[src/rtl/sccb_init_sequencer.sv]
// Power-up register loader for an SCCB/I2C camera: walks a fixed {reg, value}
// table, issuing one write per entry with delays, inter-write gaps and retries.
module sccb_init_sequencer #(
  parameter logic [7:0] DEV_ADDR   = 8'h42,
  parameter int         GAP_CYCLES = 256,
  parameter int         DELAY_UNIT = 50000,
  parameter int         BOOT_WAIT  = 1000,
  parameter int         TIMEOUT    = 65535,
  parameter int         MAX_RETRY  = 3,
  parameter bit         AUTO_START = 1'b1
) (
  input  logic       clk,
  input  logic       res_n,
  input  logic       start,
  input  logic       i2c_busy,
  input  logic       i2c_done,
  input  logic       i2c_nack,
  output logic       wreq,
  output logic [7:0] dev_addr,
  output logic [7:0] waddr,
  output logic [7:0] wdata,
  output logic       busy,
  output logic       done,
  output logic       error,
  output logic [4:0] index
);

  localparam logic [3:0] S_BOOT  = 4'd0;
  localparam logic [3:0] S_IDLE  = 4'd1;
  localparam logic [3:0] S_FETCH = 4'd2;
  localparam logic [3:0] S_ISSUE = 4'd3;
  localparam logic [3:0] S_WAIT  = 4'd4;
  localparam logic [3:0] S_GAP   = 4'd5;
  localparam logic [3:0] S_DELAY = 4'd6;
  localparam logic [3:0] S_DONE  = 4'd7;
  localparam logic [3:0] S_ERROR = 4'd8;

  localparam logic [31:0] BOOT_LEN  = 32'(BOOT_WAIT);
  localparam logic [31:0] GAP_LEN   = 32'(GAP_CYCLES);
  localparam logic [31:0] TMO_LEN   = 32'(TIMEOUT);
  localparam logic [39:0] UNIT_LEN  = 40'(DELAY_UNIT);
  localparam logic [7:0]  RETRY_LIM = 8'(MAX_RETRY);

  // Register FF marks a delay of value*DELAY_UNIT cycles, FE ends the table.
  function automatic logic [15:0] table_entry(input logic [4:0] idx);
    case (idx)
      5'd0:    table_entry = 16'h1280;
      5'd1:    table_entry = 16'hFF01;
      5'd2:    table_entry = 16'h1214;
      5'd3:    table_entry = 16'h40D0;
      5'd4:    table_entry = 16'h8C00;
      5'd5:    table_entry = 16'h1101;
      5'd6:    table_entry = 16'h3A04;
      default: table_entry = 16'hFE00;
    endcase
  endfunction

  logic [3:0]  state_q, state_d;
  logic [31:0] cnt_q, cnt_d;
  logic [7:0]  retry_q, retry_d;
  logic [4:0]  index_q, index_d;
  logic [7:0]  waddr_q, waddr_d;
  logic [7:0]  wdata_q, wdata_d;
  logic        wreq_q, wreq_d;
  logic        busy_q, busy_d;
  logic        done_q, done_d;
  logic        error_q, error_d;
  logic [15:0] entry;
  logic [39:0] delay_len;

  assign entry     = table_entry(index_q);
  assign delay_len = {32'd0, wdata_q} * UNIT_LEN;

  always_comb begin
    state_d = state_q;
    cnt_d   = cnt_q + 32'd1;
    retry_d = retry_q;
    index_d = index_q;
    waddr_d = waddr_q;
    wdata_d = wdata_q;
    wreq_d  = 1'b0;
    case (state_q)
      S_BOOT: begin
        if (cnt_q + 32'd1 >= BOOT_LEN) begin
          state_d = AUTO_START ? S_FETCH : S_IDLE;
          cnt_d   = '0;
        end
      end
      S_IDLE, S_DONE, S_ERROR: begin
        cnt_d = '0;
        if (start) begin
          state_d = S_FETCH;
          index_d = '0;
          retry_d = '0;
        end
      end
      S_FETCH: begin
        cnt_d   = '0;
        waddr_d = entry[15:8];
        wdata_d = entry[7:0];
        if (index_q == 5'd31 || entry[15:8] == 8'hFE) state_d = S_DONE;
        else if (entry[15:8] == 8'hFF)                 state_d = S_DELAY;
        else                                           state_d = S_ISSUE;
      end
      S_ISSUE: begin
        cnt_d = '0;
        if (!i2c_busy) begin
          wreq_d  = 1'b1;
          state_d = S_WAIT;
        end
      end
      S_WAIT: begin
        // A NACK and a timeout are the same failed attempt.
        if (i2c_done && !i2c_nack) begin
          state_d = S_GAP;
          cnt_d   = '0;
          index_d = index_q + 5'd1;
          retry_d = '0;
        end else if ((i2c_done && i2c_nack) || (cnt_q + 32'd1 >= TMO_LEN)) begin
          cnt_d   = '0;
          retry_d = retry_q + 8'd1;
          state_d = (retry_q + 8'd1 == RETRY_LIM) ? S_ERROR : S_GAP;
        end
      end
      S_GAP: begin
        if (cnt_q + 32'd1 >= GAP_LEN) begin
          state_d = S_FETCH;
          cnt_d   = '0;
        end
      end
      S_DELAY: begin
        if ({8'd0, cnt_q} + 40'd1 >= delay_len) begin
          state_d = S_FETCH;
          cnt_d   = '0;
          index_d = index_q + 5'd1;
        end
      end
      default: state_d = S_BOOT;
    endcase
    busy_d  = !(state_d == S_BOOT || state_d == S_IDLE ||
                state_d == S_DONE || state_d == S_ERROR);
    done_d  = (state_d == S_DONE);
    error_d = (state_d == S_ERROR);
  end

  always_ff @(posedge clk) begin
    if (!res_n) begin
      state_q <= S_BOOT;
      cnt_q   <= '0;
      retry_q <= '0;
      index_q <= '0;
      waddr_q <= '0;
      wdata_q <= '0;
      wreq_q  <= 1'b0;
      busy_q  <= 1'b0;
      done_q  <= 1'b0;
      error_q <= 1'b0;
    end else begin
      state_q <= state_d;
      cnt_q   <= cnt_d;
      retry_q <= retry_d;
      index_q <= index_d;
      waddr_q <= waddr_d;
      wdata_q <= wdata_d;
      wreq_q  <= wreq_d;
      busy_q  <= busy_d;
      done_q  <= done_d;
      error_q <= error_d;
    end
  end

  assign wreq     = wreq_q;
  assign dev_addr = DEV_ADDR;
  assign waddr    = waddr_q;
  assign wdata    = wdata_q;
  assign busy     = busy_q;
  assign done     = done_q;
  assign error    = error_q;
  assign index    = index_q;

endmodule
[config.mk]
export PLATFORM = asap7
export DESIGN_NAME = sccb_init_sequencer
export DESIGN_NICKNAME = d
export VERILOG_FILES = /design/src/rtl/sccb_init_sequencer.sv
export SDC_FILE = /design/constraint.sdc
export NUM_CORES = 1
export LEC_CHECK = 0
export ABC_AREA = 0
export BUFFER_PORTS_ARGS = -buffer_cell BUFx2_ASAP7_75t_R
export CAP_MARGIN = 15
export CORE_ASPECT_RATIO = 0.6
export CORE_MARGIN = 1.5
export CORE_UTILIZATION = 50
export CORNER = BC
export CTS_CLUSTER_SIZE = 40
export DETAILED_ROUTE_END_ITERATION = 8
export PLACE_DENSITY = 0.67
export SLEW_MARGIN = 20
export SYNTH_ARGS = -nofsm -noshare
export SYNTH_HDL_FRONTEND = slang
export SYNTH_SLANG_ARGS = --single-unit
[constraint.sdc]
# times in ps, capacitances in fF
create_clock -name clk -period 1030 [get_ports clk]
set_input_delay 0 -clock clk [delete_from_list [all_inputs] [get_ports clk]]
set_output_delay 0 -clock clk [all_outputs]
set_load 0.5 [all_outputs]
# --- Yosys cells after proc, flatten, opt, wreduce, memory -nomap -nowiden ---
# Cells that the tools add are included.
op_classes:
  n_addsub: 4
  mul: 1
  n_lt_le_gt_ge: 4
  eq_ne: 25
  n_mux: 27
  n_reduce_logical: 19
op_table:
  columns: ["cell", "count"]
  rows:
  - ["$mux W32", 5]
  - ["$pmux W32 S5", 1]
  - ["$pmux W16 S7", 1]
  - ["$add A32 B1 Y33 const B", 1]
  - ["$ge A33 B24 Y1", 1]
  - ["$add A32 B1 Y32 const B", 1]
  - ["$ge A32 B10 Y1 const B", 1]
  - ["$ge A32 B16 Y1 const B", 1]
  - ["$ge A32 B9 Y1 const B", 1]
  - ["$mux W4", 8]
  - ["$pmux W4 S7", 1]
  - ["$mux W8", 3]
  - ["$eq A4 B3 Y1 const B", 5]
  - ["$mul A8 B12 Y20 const B", 1]
  - ["$eq A8 B8 Y1 const B", 2]
  - ["$pmux W8 S2", 1]
  - ["$eq A5 B3 Y1 const B", 3]
  - ["$mux W5", 3]
  - ["$pmux W5 S3", 1]
  - ["$eq A5 B2 Y1 const B", 2]
  - ["$add A8 B1 Y8 const B", 1]
  - ["$eq A4 B1 Y1 const B", 2]
  - ["$eq A4 B2 Y1 const B", 2]
  - ["$eq A4 B4 Y1 const B", 2]
  - ["20 further kinds", 30]
word_totals:
  reg_bits: 69
  wordCells: 90

# --- Logic depth before layout (Yosys ltp) ---
# Gate-level depths: netlist of the first run.
logic_depth:
  depth_word: 11
  ltp_mapped: 15

# --- Worst setup path after synthesis of the first run ---
# Ideal clock, no wire load.
synth_timing:
  path_kind: "reg-to-reg"
  start: "register cnt_q[4]"
  end: "register busy_q (netlist: busy)"
  setup_ps: 15.2
  arrival_ps: 378.0
  slack_ps: 636.8
  stages_incl_launch_ff: 16
  path_cell_list: "DFFHQNx1 BUFx6f OR5x1 OR3x1 BUFx6f OR2x2 BUFx6f AOI22x1 XNOR2x2 AND4x1 AND2x2 AO32x1 OR5x1 BUFx3 NAND3x1 OA211x2"
synth_via:
  elab_chain_cells: 11
  word_cells_on_any_way: 21
  cone_classes: "add/sub: 2; order compare: 4; eq/ne: 3; mux: 6; reduce/logical: 6"
synth_lines:
  columns: ["item", "line", "text"]
  rows:
  - ["start: declaration", "59", "logic [31:0] cnt_q, cnt_d;"]
  - ["start signal: assignment", "160", "cnt_q <= cnt_d;"]
  - ["$add A32 B1 Y32", "84, 119, 126", null]
  - ["$ge A32 B16 Y1", "119", "end else if ((i2c_done && i2c_nack) || (cnt_q + 32'd1 >= TMO_LEN)) begin"]
  - ["$logic_or A1 B1 Y1", "119", null]
  - ["$mux W4", "119", null]
  - ["$mux W4", "114", "if (i2c_done && !i2c_nack) begin"]
  - ["$pmux W4 S7 (*)", "82", "case (state_q)"]
  - ["$eq A4 B1 Y1 or $logic_not A4 Y1 (tied branches)", "140", "busy_d = !(state_d == S_BOOT || state_d == S_IDLE ||"]
  - ["$logic_or A1 B1 Y1 (2 in a row)", "140", null]
  - ["$logic_or A1 B1 Y1 (*)", "141", "state_d == S_DONE || state_d == S_ERROR);"]
  - ["$logic_not A1 Y1 (*)", "140", null]
  - ["end signal: assignment", "166", "busy_q <= busy_d;"]
  - ["end: declaration", "65", "logic busy_q, busy_d;"]
# Every way passes the cells marked *; elsewhere a longest branch is shown, timed or not.
# A chain may end at the register's enable or synchronous reset.

# --- Worst setup path after layout of the first run ---
layout_timing:
  start: "register cnt_q[4]"
  end: "register cnt_q[2]"
layout_via:
  elab_chain_cells: 6
  word_cells_on_any_way: 13
  cone_classes: "add/sub: 2; order compare: 4; mux: 6; reduce/logical: 1"
layout_lines:
  columns: ["item", "line"]
  rows:
  - ["$add A32 B1 Y32", "84, 119, 126"]
  - ["$ge A32 B16 Y1", "119"]
  - ["$logic_or A1 B1 Y1", "119"]
  - ["$mux W32", "119"]
  - ["$mux W32", "114"]
  - ["$pmux W32 S5 (*)", "82"]
# Marks and branches as above.

==> results.yml, run 1 <==
run_status:
  outcome: "finished, final reports clean"
synth:
  netlist_instances: 664
  yosysSeqAreaShare_pct: 24.0
  yosys_warnings: 1
  synth_area_um2: 76.5
  synth_seq_cells: 63
  avgSynthCellArea_um2: 0.115
  synth.distinct_cells: 41
grt:
  grt_first_pass_wirelength_um: 2600
  grt_max_degree: 51
  grt.total_usage_pct: 8.19
  grt_pass1_vias: 5041
  grt_overflow: 0
sta:
  worstMarginPinSlew_ps: 141
  rsz0062_at_grt: "no"
  period_share_pct: 49.6
  tns_ps: 0
  period_needed_ps: 511
  slew_headroom_pct: 56.0
  skew_ps: 4.08
  slew_violations: 0
  hold_viol_final: 0
  fmax_mhz: 1960
  finalSetupViolCount: 0
cts:
  h-tree-depth: 3
  clk_pin_slew_ps: 17
  clk_latency_ps: 48
  postCtsSetupBuffers: 0
  cts_tree: "done"
  hold_buffers: 4
  cts_root_buffer: "BUFx4"
  clockBufferDepth: 2
  cts.sinks: 63
  numCtsBuffers: 9
  cts_resized: 0
cells_and_area:
  drive_gt1_share_pct: 31.7
  finalNetCount: 661
  num_antenna_cells: 0
  area_growth_pct: 2.25
worst_setup_path:
  crit_buf_inv: 0
  ff2ff_path_depth: 11
  worstSetupEndpointType: "flip-flop"
  path_cells: "OR5x1 > OR3x1 > OR2x2 > AOI22x1 > XNOR2x2 > AND4x1 > AND2x2 > AO32x1 > OR5x1 > NAND3x2 > AND4x1"
  worstPathMaxFanout: 21
  cp_top_family: "simple AND/OR/NAND/NOR gates"
  cp-start-kind: "flip-flop"
  slowest_stage: "OR5x1"
  r2r-end: "cnt_q[2]$_SDFF_PN0_"
  r2r_start: "cnt_q[4]$_SDFF_PN0_"
  cp.required_ps: 1068
  r2r_slack_ps: 519
  critPathMaxStageDelay_ps: 73
  critPathArrivalTime_ps: 549
  worstSetupPathType: "flip-flop to flip-flop"
floorplanning:
  core_um2: 151
  boundaryPins: 39
  row_count: 35
  start_util_pct: 50.8
  die_w_um: 19.0
  die_area_um2: 239
  dieHeight_um: 12.6
drt:
  avgRoutedWirePerCell_um: 2.26
  drcViolationCount: 0
  wl_um: 1650
  vias_per_cell: 8.26
  drt_first_pass_iters: 4
  postRouteAntennaNets: 0
  dr_total_vias: 6025
  drt_first_iter_violations: 189
placement:
  io_buffers: 27
  place_congestion: 0.587
  dp.final_hpwl_um: 1250
pwr:
  peakVddDrop_uv: 908
  p_per_area_nw_per_um2: 2190
  p_leak_nw: 56.1
  total_power_w: 0.000171
min_path:
  hold_path.class: "input pin to flip-flop"
  hp-start: "start"
  hold_path_end: "state_q[3]$_SDFF_PN0_"
  min_path_cells: 5
flow_run:
  cap_violations: 0
==> registers in the layout, indices dropped and copies added (netlist names) <==
signal,flops
cnt_q,32
retry_q,8
waddr,7
index,5
state_q,4
wdata,4
busy,1
done,1
wreq,1
==> cell usage after synthesis <==
library cell  count  share of area (%)
AND4x1           23                3.1
XOR2x2           20                4.2
OR3x2             1               0.13
NAND3x1           1               0.21
AO221x1           2               0.38
OA211x2          19                2.9
NAND3x2           1               0.38
AO31x2            3               0.91
AO211x2           2               0.61
AND2x2           34                3.9
AO33x2            1               0.19
NAND2x1          31                3.5
INVx2             1              0.076
AND4x2            1               0.15
AO32x1            9                1.4
OR4x1            21                2.8
BUFx3             2               0.23
DFFHQNx1         63                 24
AND3x1           61                7.0
BUFx6f            4               0.76
OR3x1            41                4.7
XNOR2x2          15                3.1
NOR2x1           36                4.1
BUFx2            54                5.1
AOI21x1           9                1.4
INVx1            59                3.4
OR2x2            17                1.9
AND5x1            6               0.91
AND3x4            1               0.27
AO21x1           32                3.7
OA21x2           35                4.7
AO22x1            3               0.51
TIELOx1           1              0.057
OAI21x1          20                3.0
AOI22x1           4               0.76
OA22x2            3               0.57
AOI211x1          2               0.46
OR5x1             8                1.2
TIEHIx1           1              0.057
MAJx2             9                1.5
NOR3x1            8                1.7
==> power by group <==
group | internal [W] | switching [W] | total, W
Sequential | 0.0000926 | 0.000000858 | 0.0000935
Clock | 0.0000383 | 0.0000340 | 0.0000723
Combinational | 0.00000213 | 0.00000331 | 0.00000548
==> placed cells by master (no fill, tap or decap), types with 15 or more instances in the layout <==
master    count
AND2x2       34
OA211x2      19
NAND2x1      31
AND3x1       61
OAI21x1      20
OR2x2        17
OR4x1        21
AO21x1       32
NOR2x1       36
XNOR2x2      15
INVx1        59
OA21x2       35
OR3x1        41
DFFHQNx1     63
BUFx2        32
AND4x1       23
XOR2x2       20
==> worst max-delay path by stage <==
stage	start	cells after the start	to
3_3_place_gp	cnt_q[4]$_SDFF_PN0_	11	cnt_q[3]$_SDFF_PN0_
2_1_floorplan	cnt_q[4]$_SDFF_PN0_	15	busy$_SDFF_PN0_
4_1_cts	cnt_q[4]$_SDFF_PN0_	11	cnt_q[2]$_SDFF_PN0_
5_1_grt	cnt_q[4]$_SDFF_PN0_	11	cnt_q[3]$_SDFF_PN0_
6_report	cnt_q[4]$_SDFF_PN0_	11	cnt_q[2]$_SDFF_PN0_
3_5_place_dp	cnt_q[4]$_SDFF_PN0_	11	cnt_q[2]$_SDFF_PN0_
==> metal layers <==
layer  wire length [um]  track usage, %  part of all wire, %  vias up
M7                    0               0                    0        -
M6                    0               0                    0        0
M5                   26            1.42                  1.6        2
M4                  220            2.77                   13       32
M3                  642            12.3                   39      465
M2                  760            23.9                   46     3224
M1                    -               -                    -     2302
==> metrics by stage <==
stage / cells / worst slack, ps / hold slack, ps / utilization [%] / cell area (um^2)
5_1_grt: 729 / 507 / 1.99 / 52.0 / 78.2
3_5_place_dp: 710 / 523 / 23.9 / 50.6 / 76.2
6_report: 729 / 519 / 2.59 / 52.0 / 78.2
3_3_place_gp: 710 / 533 / 23.8 / 50.6 / 76.2
4_1_cts: 729 / 526 / 1.00 / 52.0 / 78.2
2_1_floorplan: 673 / 637 / 8.33 / - / 76.9
==> worst reg2reg max path, delay by kind of cell, from the launching register on <==
kind	cells	stage delay (ps)
xor gates and xnor gates	1	35
and+or+nand+nor	8	365
AOI/OAI and AO/OA	2	48
DFF	1	55
==> logic make-up after synthesis <==
kind of cell	count (synthesis)	synth area share (%)
simple gates	291	36.0
compound gates	144	21.4
buf+inv	120	9.59
flops	63	24.0
xor+xnor	35	7.34
fa+ha+maj	9	1.54
other cells	2	0.114
==> final cells by class <==
| class | instances | area [um^2] |
|---|---|---|
| fillers | 790 | 72.3 |
| inverters | 60 | 2.64 |
| clock inverters | 2 | 0.146 |
| well taps | 70 | 2.04 |
| repair buffers | 31 | 2.26 |
| tie cells | 11 | 0.481 |
| multi-input cells | 479 | 50.7 |
| flip-flops and latches | 63 | 18.4 |
| clock buffers | 13 | 1.57 |
Note: power is estimated with default switching activity, not from simulation.
==> run 2, diff against run 1 <==
- clock period: 1030 -> 520 ps (I/O delays scaled with it)
==> results.yml, run 2 (synthesis gave the netlist of run 1 again) <==
run_status:
  outcome: "finished, final reports clean"
placement:
  io_buffers: 27
  place_congestion: 0.600
  dp.final_hpwl_um: 1300
  post-place-cells: 718
min_path:
  hold_path.class: "input pin to flip-flop"
  hold_path_end: "state_q[3]$_SDFF_PN0_"
  hp-start: "start"
  min_path_cells: 5
worst_setup_path:
  critPathArrivalTime_ps: 481
  crit_path_start: "wdata[4]$_SDFFE_PN0P_"
  worstPathMaxFanout: 16
  worstSetupPathType: "flip-flop to flip-flop"
  critPathMaxStageDelay_ps: 73
  crit_top_cell: "AND4x1"
  cp.required_ps: 561
  ff2ff_path_depth: 12
  cp-start-kind: "flip-flop"
  r2r-end: "index[0]$_SDFFE_PN0P_"
  worstSetupEndpointType: "flip-flop"
  r2r_slack_ps: 80
  slowest_stage: "DFFHQNx1"
  r2r_start: "wdata[4]$_SDFFE_PN0P_"
  path_cells: "INVx1 > OA211x2 > OR3x1 > AND4x1 > XNOR2x2 > AND4x1 > AND5x1 > AND4x1 > OR5x1 > BUFx3 > AND5x1 > AO21x1"
cells_and_area:
  final_cells: 738
  largest_reg_flops: 32
  mostFrequentLayoutCells: "DFFHQNx1 (63), AND3x1 (61), INVx1 (59)"
  drive_gt1_share_pct: 32.6
  final_common_cell: "DFFHQNx1"
  finalNetCount: 669
  num_antenna_cells: 0
  top_register: "cnt_q"
  area_growth_pct: 4.25
drt:
  drt_first_pass_iters: 4
  avgRoutedWirePerCell_um: 2.33
  postRouteAntennaNets: 0
  drcViolationCount: 0
  dr_total_vias: 6088
  wl_um: 1720
  drt_first_iter_violations: 197
  vias_per_cell: 8.25
sta:
  hold_viol_final: 0
  rsz0062_at_grt: "no"
  skew_ps: 3.65
  period_share_pct: 84.6
  slew_headroom_pct: 54.6
  worstMarginPinSlew_ps: 145
  slew_violations: 0
  fmax_mhz: 2270
  period_needed_ps: 440
  finalSetupViolCount: 0
  tns_ps: 0
cts:
  cts.sinks: 63
  cts_resized: 0
  cts_tree: "done"
  numCtsBuffers: 9
  clk_pin_slew_ps: 19
  clockBufferDepth: 2
  cts_root_buffer: "BUFx4"
  h-tree-depth: 3
  clk_latency_ps: 47
flow_run:
  cap_violations: 0
floorplanning:
  core_um2: 151
  die_w_um: 19.0
  dieHeight_um: 12.6
  boundaryPins: 39
  die_area_um2: 239
  start_util_pct: 50.8
  row_count: 35
pwr:
  clock_power_share_pct: 50.6
  switching_share_pct: 21.8
  p_leak_nw: 58.2
  peakVddDrop_uv: 1920
  total_power_w: 0.000396
  power_frac_seq_pct: 46.6
  p_per_area_nw_per_um2: 4970
  power.internal_w: 0.000310
  power_switching_w: 0.0000863
  pwr-share-comb_pct: 2.8
grt:
  grt_overflow: 0
  grt_first_pass_wirelength_um: 2670
  grt.total_usage_pct: 8.43
  grt_pass1_vias: 5157
  grt_max_degree: 51
run 2: cell count changes in the layout (fill, tap and decap cells not counted):
| cell | delta |
|---|---|
| INVx3 | -1 |
| BUFx2 | -1 |
| BUFx24 | +2 |
| INVx6 | +1 |
| INVx5 | +1 |
| BUFx4f | -1 |
| BUFx3 | +8 |
run 2: how the worst max path moves through the flow:
stage / to / cells past startpoint / slack [ps]
after detailed placement: index[0]$_SDFFE_PN0P_ / 12 / 83
after floorplan: busy$_SDFF_PN0_ / 15 / 127
after global placement: index[0]$_SDFFE_PN0P_ / 12 / 91
final: index[0]$_SDFFE_PN0P_ / 12 / 80
after global routing: index[0]$_SDFFE_PN0P_ / 12 / 70
after CTS: index[0]$_SDFFE_PN0P_ / 12 / 88
run 2: power by group through the flow:
stage	sequential, W	clock [W]	combinational (W)
global placement	0.000192	0	0.0000102
finish	0.000185	0.000200	0.0000110
floorplan	0.000191	0	0.0000108
global route	0.000185	0.000208	0.0000116
CTS	0.000185	0.000202	0.0000108
detailed placement	0.000192	0	0.0000103
run 2: cell type report:
| type | instances | area (um^2) |
|---|---|---|
| tie cells | 11 | 0.481 |
| multi-input cells | 479 | 50.7 |
| clock inverters | 3 | 0.292 |
| repair buffers | 39 | 2.96 |
| inverters | 60 | 2.64 |
| well taps | 70 | 2.04 |
| fillers | 821 | 70.8 |
| flip-flops and latches | 63 | 18.4 |
| clock buffers | 13 | 2.26 |
run 2: per-stage QoR:
stage	hold slack (ps)	cell area, um^2	worst slack, ps	util [%]
after global routing	2.27	79.8	70.4	53.0
after detailed placement	25.1	76.9	83.2	51.1
after CTS	1.32	79.8	87.6	53.0
final	3.39	79.8	80.0	53.0
after floorplan	8.33	76.9	127	-
after global placement	24.8	76.9	91.2	51.1
run 2: worst max-delay path, delay by kind of cell, from the launching register on:
kind                      cells  cell delay, ps
DFF                           1              73
and+or+nand+nor               7             177
AOI/OAI and AO/OA             2              65
buffers and inverters         2              89
xor gates and xnor gates      1              22
run 2: layer usage:
| metal | wire length (um) | vias up | GRT usage, % |
|---|---|---|---|
| M7 | 0 | - | 0 |
| M6 | 0 | 0 | 0 |
| M5 | 21 | 0 | 1.16 |
| M4 | 252 | 30 | 3.92 |
| M3 | 707 | 425 | 13.8 |
| M2 | 738 | 3314 | 22.6 |
| M1 | - | 2319 | - |
run 2: what timing repair did:
action | CTS | global route
hold buffers | 4 | 0
endpoints found under the hold margin | 2 | 0
setup buffers | 0 | 0
==> run 3, diff against run 2 <==
- ABC_AREA: 0 -> 1
- PLACE_DENSITY: 0.67 -> 0.69
- clock period: 520 -> 390 ps (I/O delays scaled with it)
==> results.yml, run 3 <==
worst_setup_path:
  crit_path_start: "cnt_q[0]$_SDFF_PN0_"
  ff2ff_path_depth: 15
  worstPathMaxFanout: 9
  cp.required_ps: 424
  cp-start-kind: "flip-flop"
  worstSetupPathType: "flip-flop to flip-flop"
  worstSetupEndpointType: "flip-flop"
  r2r_start: "cnt_q[0]$_SDFF_PN0_"
  critPathArrivalTime_ps: 408
sta:
  slew_headroom_pct: 62.0
  skew_ps: 3.62
  slew_violations: 0
  period_needed_ps: 374
  fmax_mhz: 2670
  hold_viol_final: 0
  finalSetupViolCount: 0
  period_share_pct: 95.9
  worstMarginPinSlew_ps: 122
  tns_ps: 0
  rsz0062_at_grt: "no"
  setup_slack_ps: 16.1
synth:
  synthTopCellsByArea: "DFFHQNx1 (19%), NOR2x1 (9.7%), NAND2x1 (9.6%), OAI21x1 (6.8%), NOR3x2 (5.9%)"
  yosys_warnings: 1
  yosysSeqAreaShare_pct: 18.7
  synth.distinct_cells: 38
  avgSynthCellArea_um2: 0.114
  synthTopCellsByCount: "INVx1 (118), NOR2x1 (109), NAND2x1 (108)"
  synth_most_common_cell: "INVx1"
  netlist_instances: 857
  synthFlopType: "DFFHQNx1"
  yosysTopAreaCellShare_pct: 18.7
  synth_seq_cells: 63
  synth_top_area_cell: "DFFHQNx1"
  synth_area_um2: 98.1
  ys_async_sr_fraction_pct: 0
cells_and_area:
  regArea_um2: 18.4
  final_common_cell: "INVx1"
  area_growth_pct: 6.40
  multiInputGateArea_um2: 69.9
  mostFrequentLayoutCells: "INVx1 (117), NOR2x1 (109), NAND2x1 (108)"
  finalNetCount: 901
  largest_reg_flops: 32
  num_antenna_cells: 0
  fin_util_pct: 55.0
  fillers: 997
  drive_gt1_share_pct: 27.6
  top_register: "cnt_q"
drt:
  wl_um: 2030
  drt_first_iter_violations: 163
  wl_m2_um: 983
  dr_wl_m3_um: 770
  avgRoutedWirePerCell_um: 2.07
  postRouteAntennaNets: 0
  dr_total_vias: 6992
  drt_first_pass_iters: 4
  wl_m4_um: 241
  drcViolationCount: 0
  vias_per_cell: 7.15
floorplanning:
  row_count: 39
  die_w_um: 21.1
  core_um2: 190
  die_area_um2: 292
  boundaryPins: 39
  start_util_pct: 51.7
  dieHeight_um: 13.9
cts:
  clockBufferDepth: 2
  h-tree-depth: 3
  clk_pin_slew_ps: 16
  cts.sinks: 63
  numCtsBuffers: 9
  clk_latency_ps: 49
  cts_tree: "done"
  cts_root_buffer: "BUFx4"
grt:
  grt_first_pass_wirelength_um: 3210
  grt_pass1_vias: 6127
  grt.total_usage_pct: 8.57
  grt_overflow: 0
  grt_max_degree: 32
flow_run:
  cap_violations: 0
placement:
  post-place-ws_ps: 21.1
  place_congestion: 0.593
  io_buffers: 27
  dp.final_hpwl_um: 1690
run_status:
  outcome: "finished, final reports clean"
min_path:
  hp-start: "res_n"
  min_path_cells: 4
  hold_path.class: "input pin to flip-flop"
pwr:
  p_leak_nw: 71.3
  p_per_area_nw_per_um2: 5050
  peakVddDrop_uv: 3290
==> run 3: changes by cell type after synthesis, sizes merged, moves of 15 or more <==
cell / delta
OAI21: +37
AOI21: +30
BUF: -19
NOR3: +24
INV: +73
AND3: -23
NOR2: +80
OR3: -38
NAND3: +23
NAND2: +95
OA211: -15
==> run 3: layer usage <==
layer / part of all wire (%) / track usage, % / vias to the layer above
M6: 0.049 / 0 / 0
M3: 38 / 12.8 / 389
M5: 1.5 / 1.18 / 2
M1: - / - / 2794
M7: 0 / 0 / -
M4: 12 / 3.38 / 33
M2: 48 / 25.1 / 3774
==> run 3: worst max-delay path, cell delays in order, from the launching register on <==
cell	delay, ps
DFFHQNx1	51
NOR2x2	25
NAND2x2	23
NOR2x2	19
NAND2x2	24
XOR2x2	32
INVx2	14
NAND2x1	8
OR4x1	33
NOR2x1	16
NAND2x2	9
OR2x2	21
NAND3x1	16
AOI21x1	15
BUFx3	33
NOR3x1	12
==> run 3: logic make-up (layout without fill, tap and decap cells) <==
kind of cell / Yosys count / after routing / share of synthesized area, %
adders and majority gates: 2 / 2 / 0.267
buffers and inverters: 174 / 208 / 9.91
xor gates and xnor gates: 40 / 40 / 6.54
other: 2 / 11 / 0.0892
DFF: 63 / 63 / 18.7
and+or+nand+nor: 416 / 416 / 46.1
AOI/OAI and AO/OA: 160 / 160 / 18.4
==> run 3: stage by stage <==
step                power, W  hold slack, ps  cell area, um^2  instances
floorplan           0.000275            11.5             98.5        866
global placement    0.000276            30.1              101        954
detailed placement  0.000276            30.3              101        954
CTS                 0.000529            5.10              104        978
global route        0.000538            7.22              104        978
finish              0.000527            7.88              104        978
==> run 3: what timing repair did <==
item	CTS	global route
setup buffers	0	0
gates resized for setup	0	0
hold endpoints to repair	18	0
hold buffers	8	0
==> run 3: cell type report <==
cell class / instances / share of cell area, %
tap: 78 / 2.18
timing repair buffer: 59 / 4.62
clock buffer: 14 / 2.19
clock inverter: 2 / 0.140
sequential: 63 / 17.6
tie: 11 / 0.461
inverter: 133 / 5.82
multi-input combinational: 618 / 67.0
==> run 3: final timing paths <==
kind                                              end  slack [ps]
worst max-delay path              cnt_q[1]$_SDFF_PN0_          16
worst max register to register    cnt_q[1]$_SDFF_PN0_          16
worst min-delay path            index[3]$_SDFFE_PN0P_           8
worst min register to register  waddr[3]$_SDFFE_PN0P_          43
==> run 3: where the power goes <==
part	internal (W)	switching (W)	total (W)
Combinational	0.00000824	0.0000147	0.0000230
Sequential	0.000244	0.00000157	0.000246
Clock	0.000160	0.0000982	0.000258
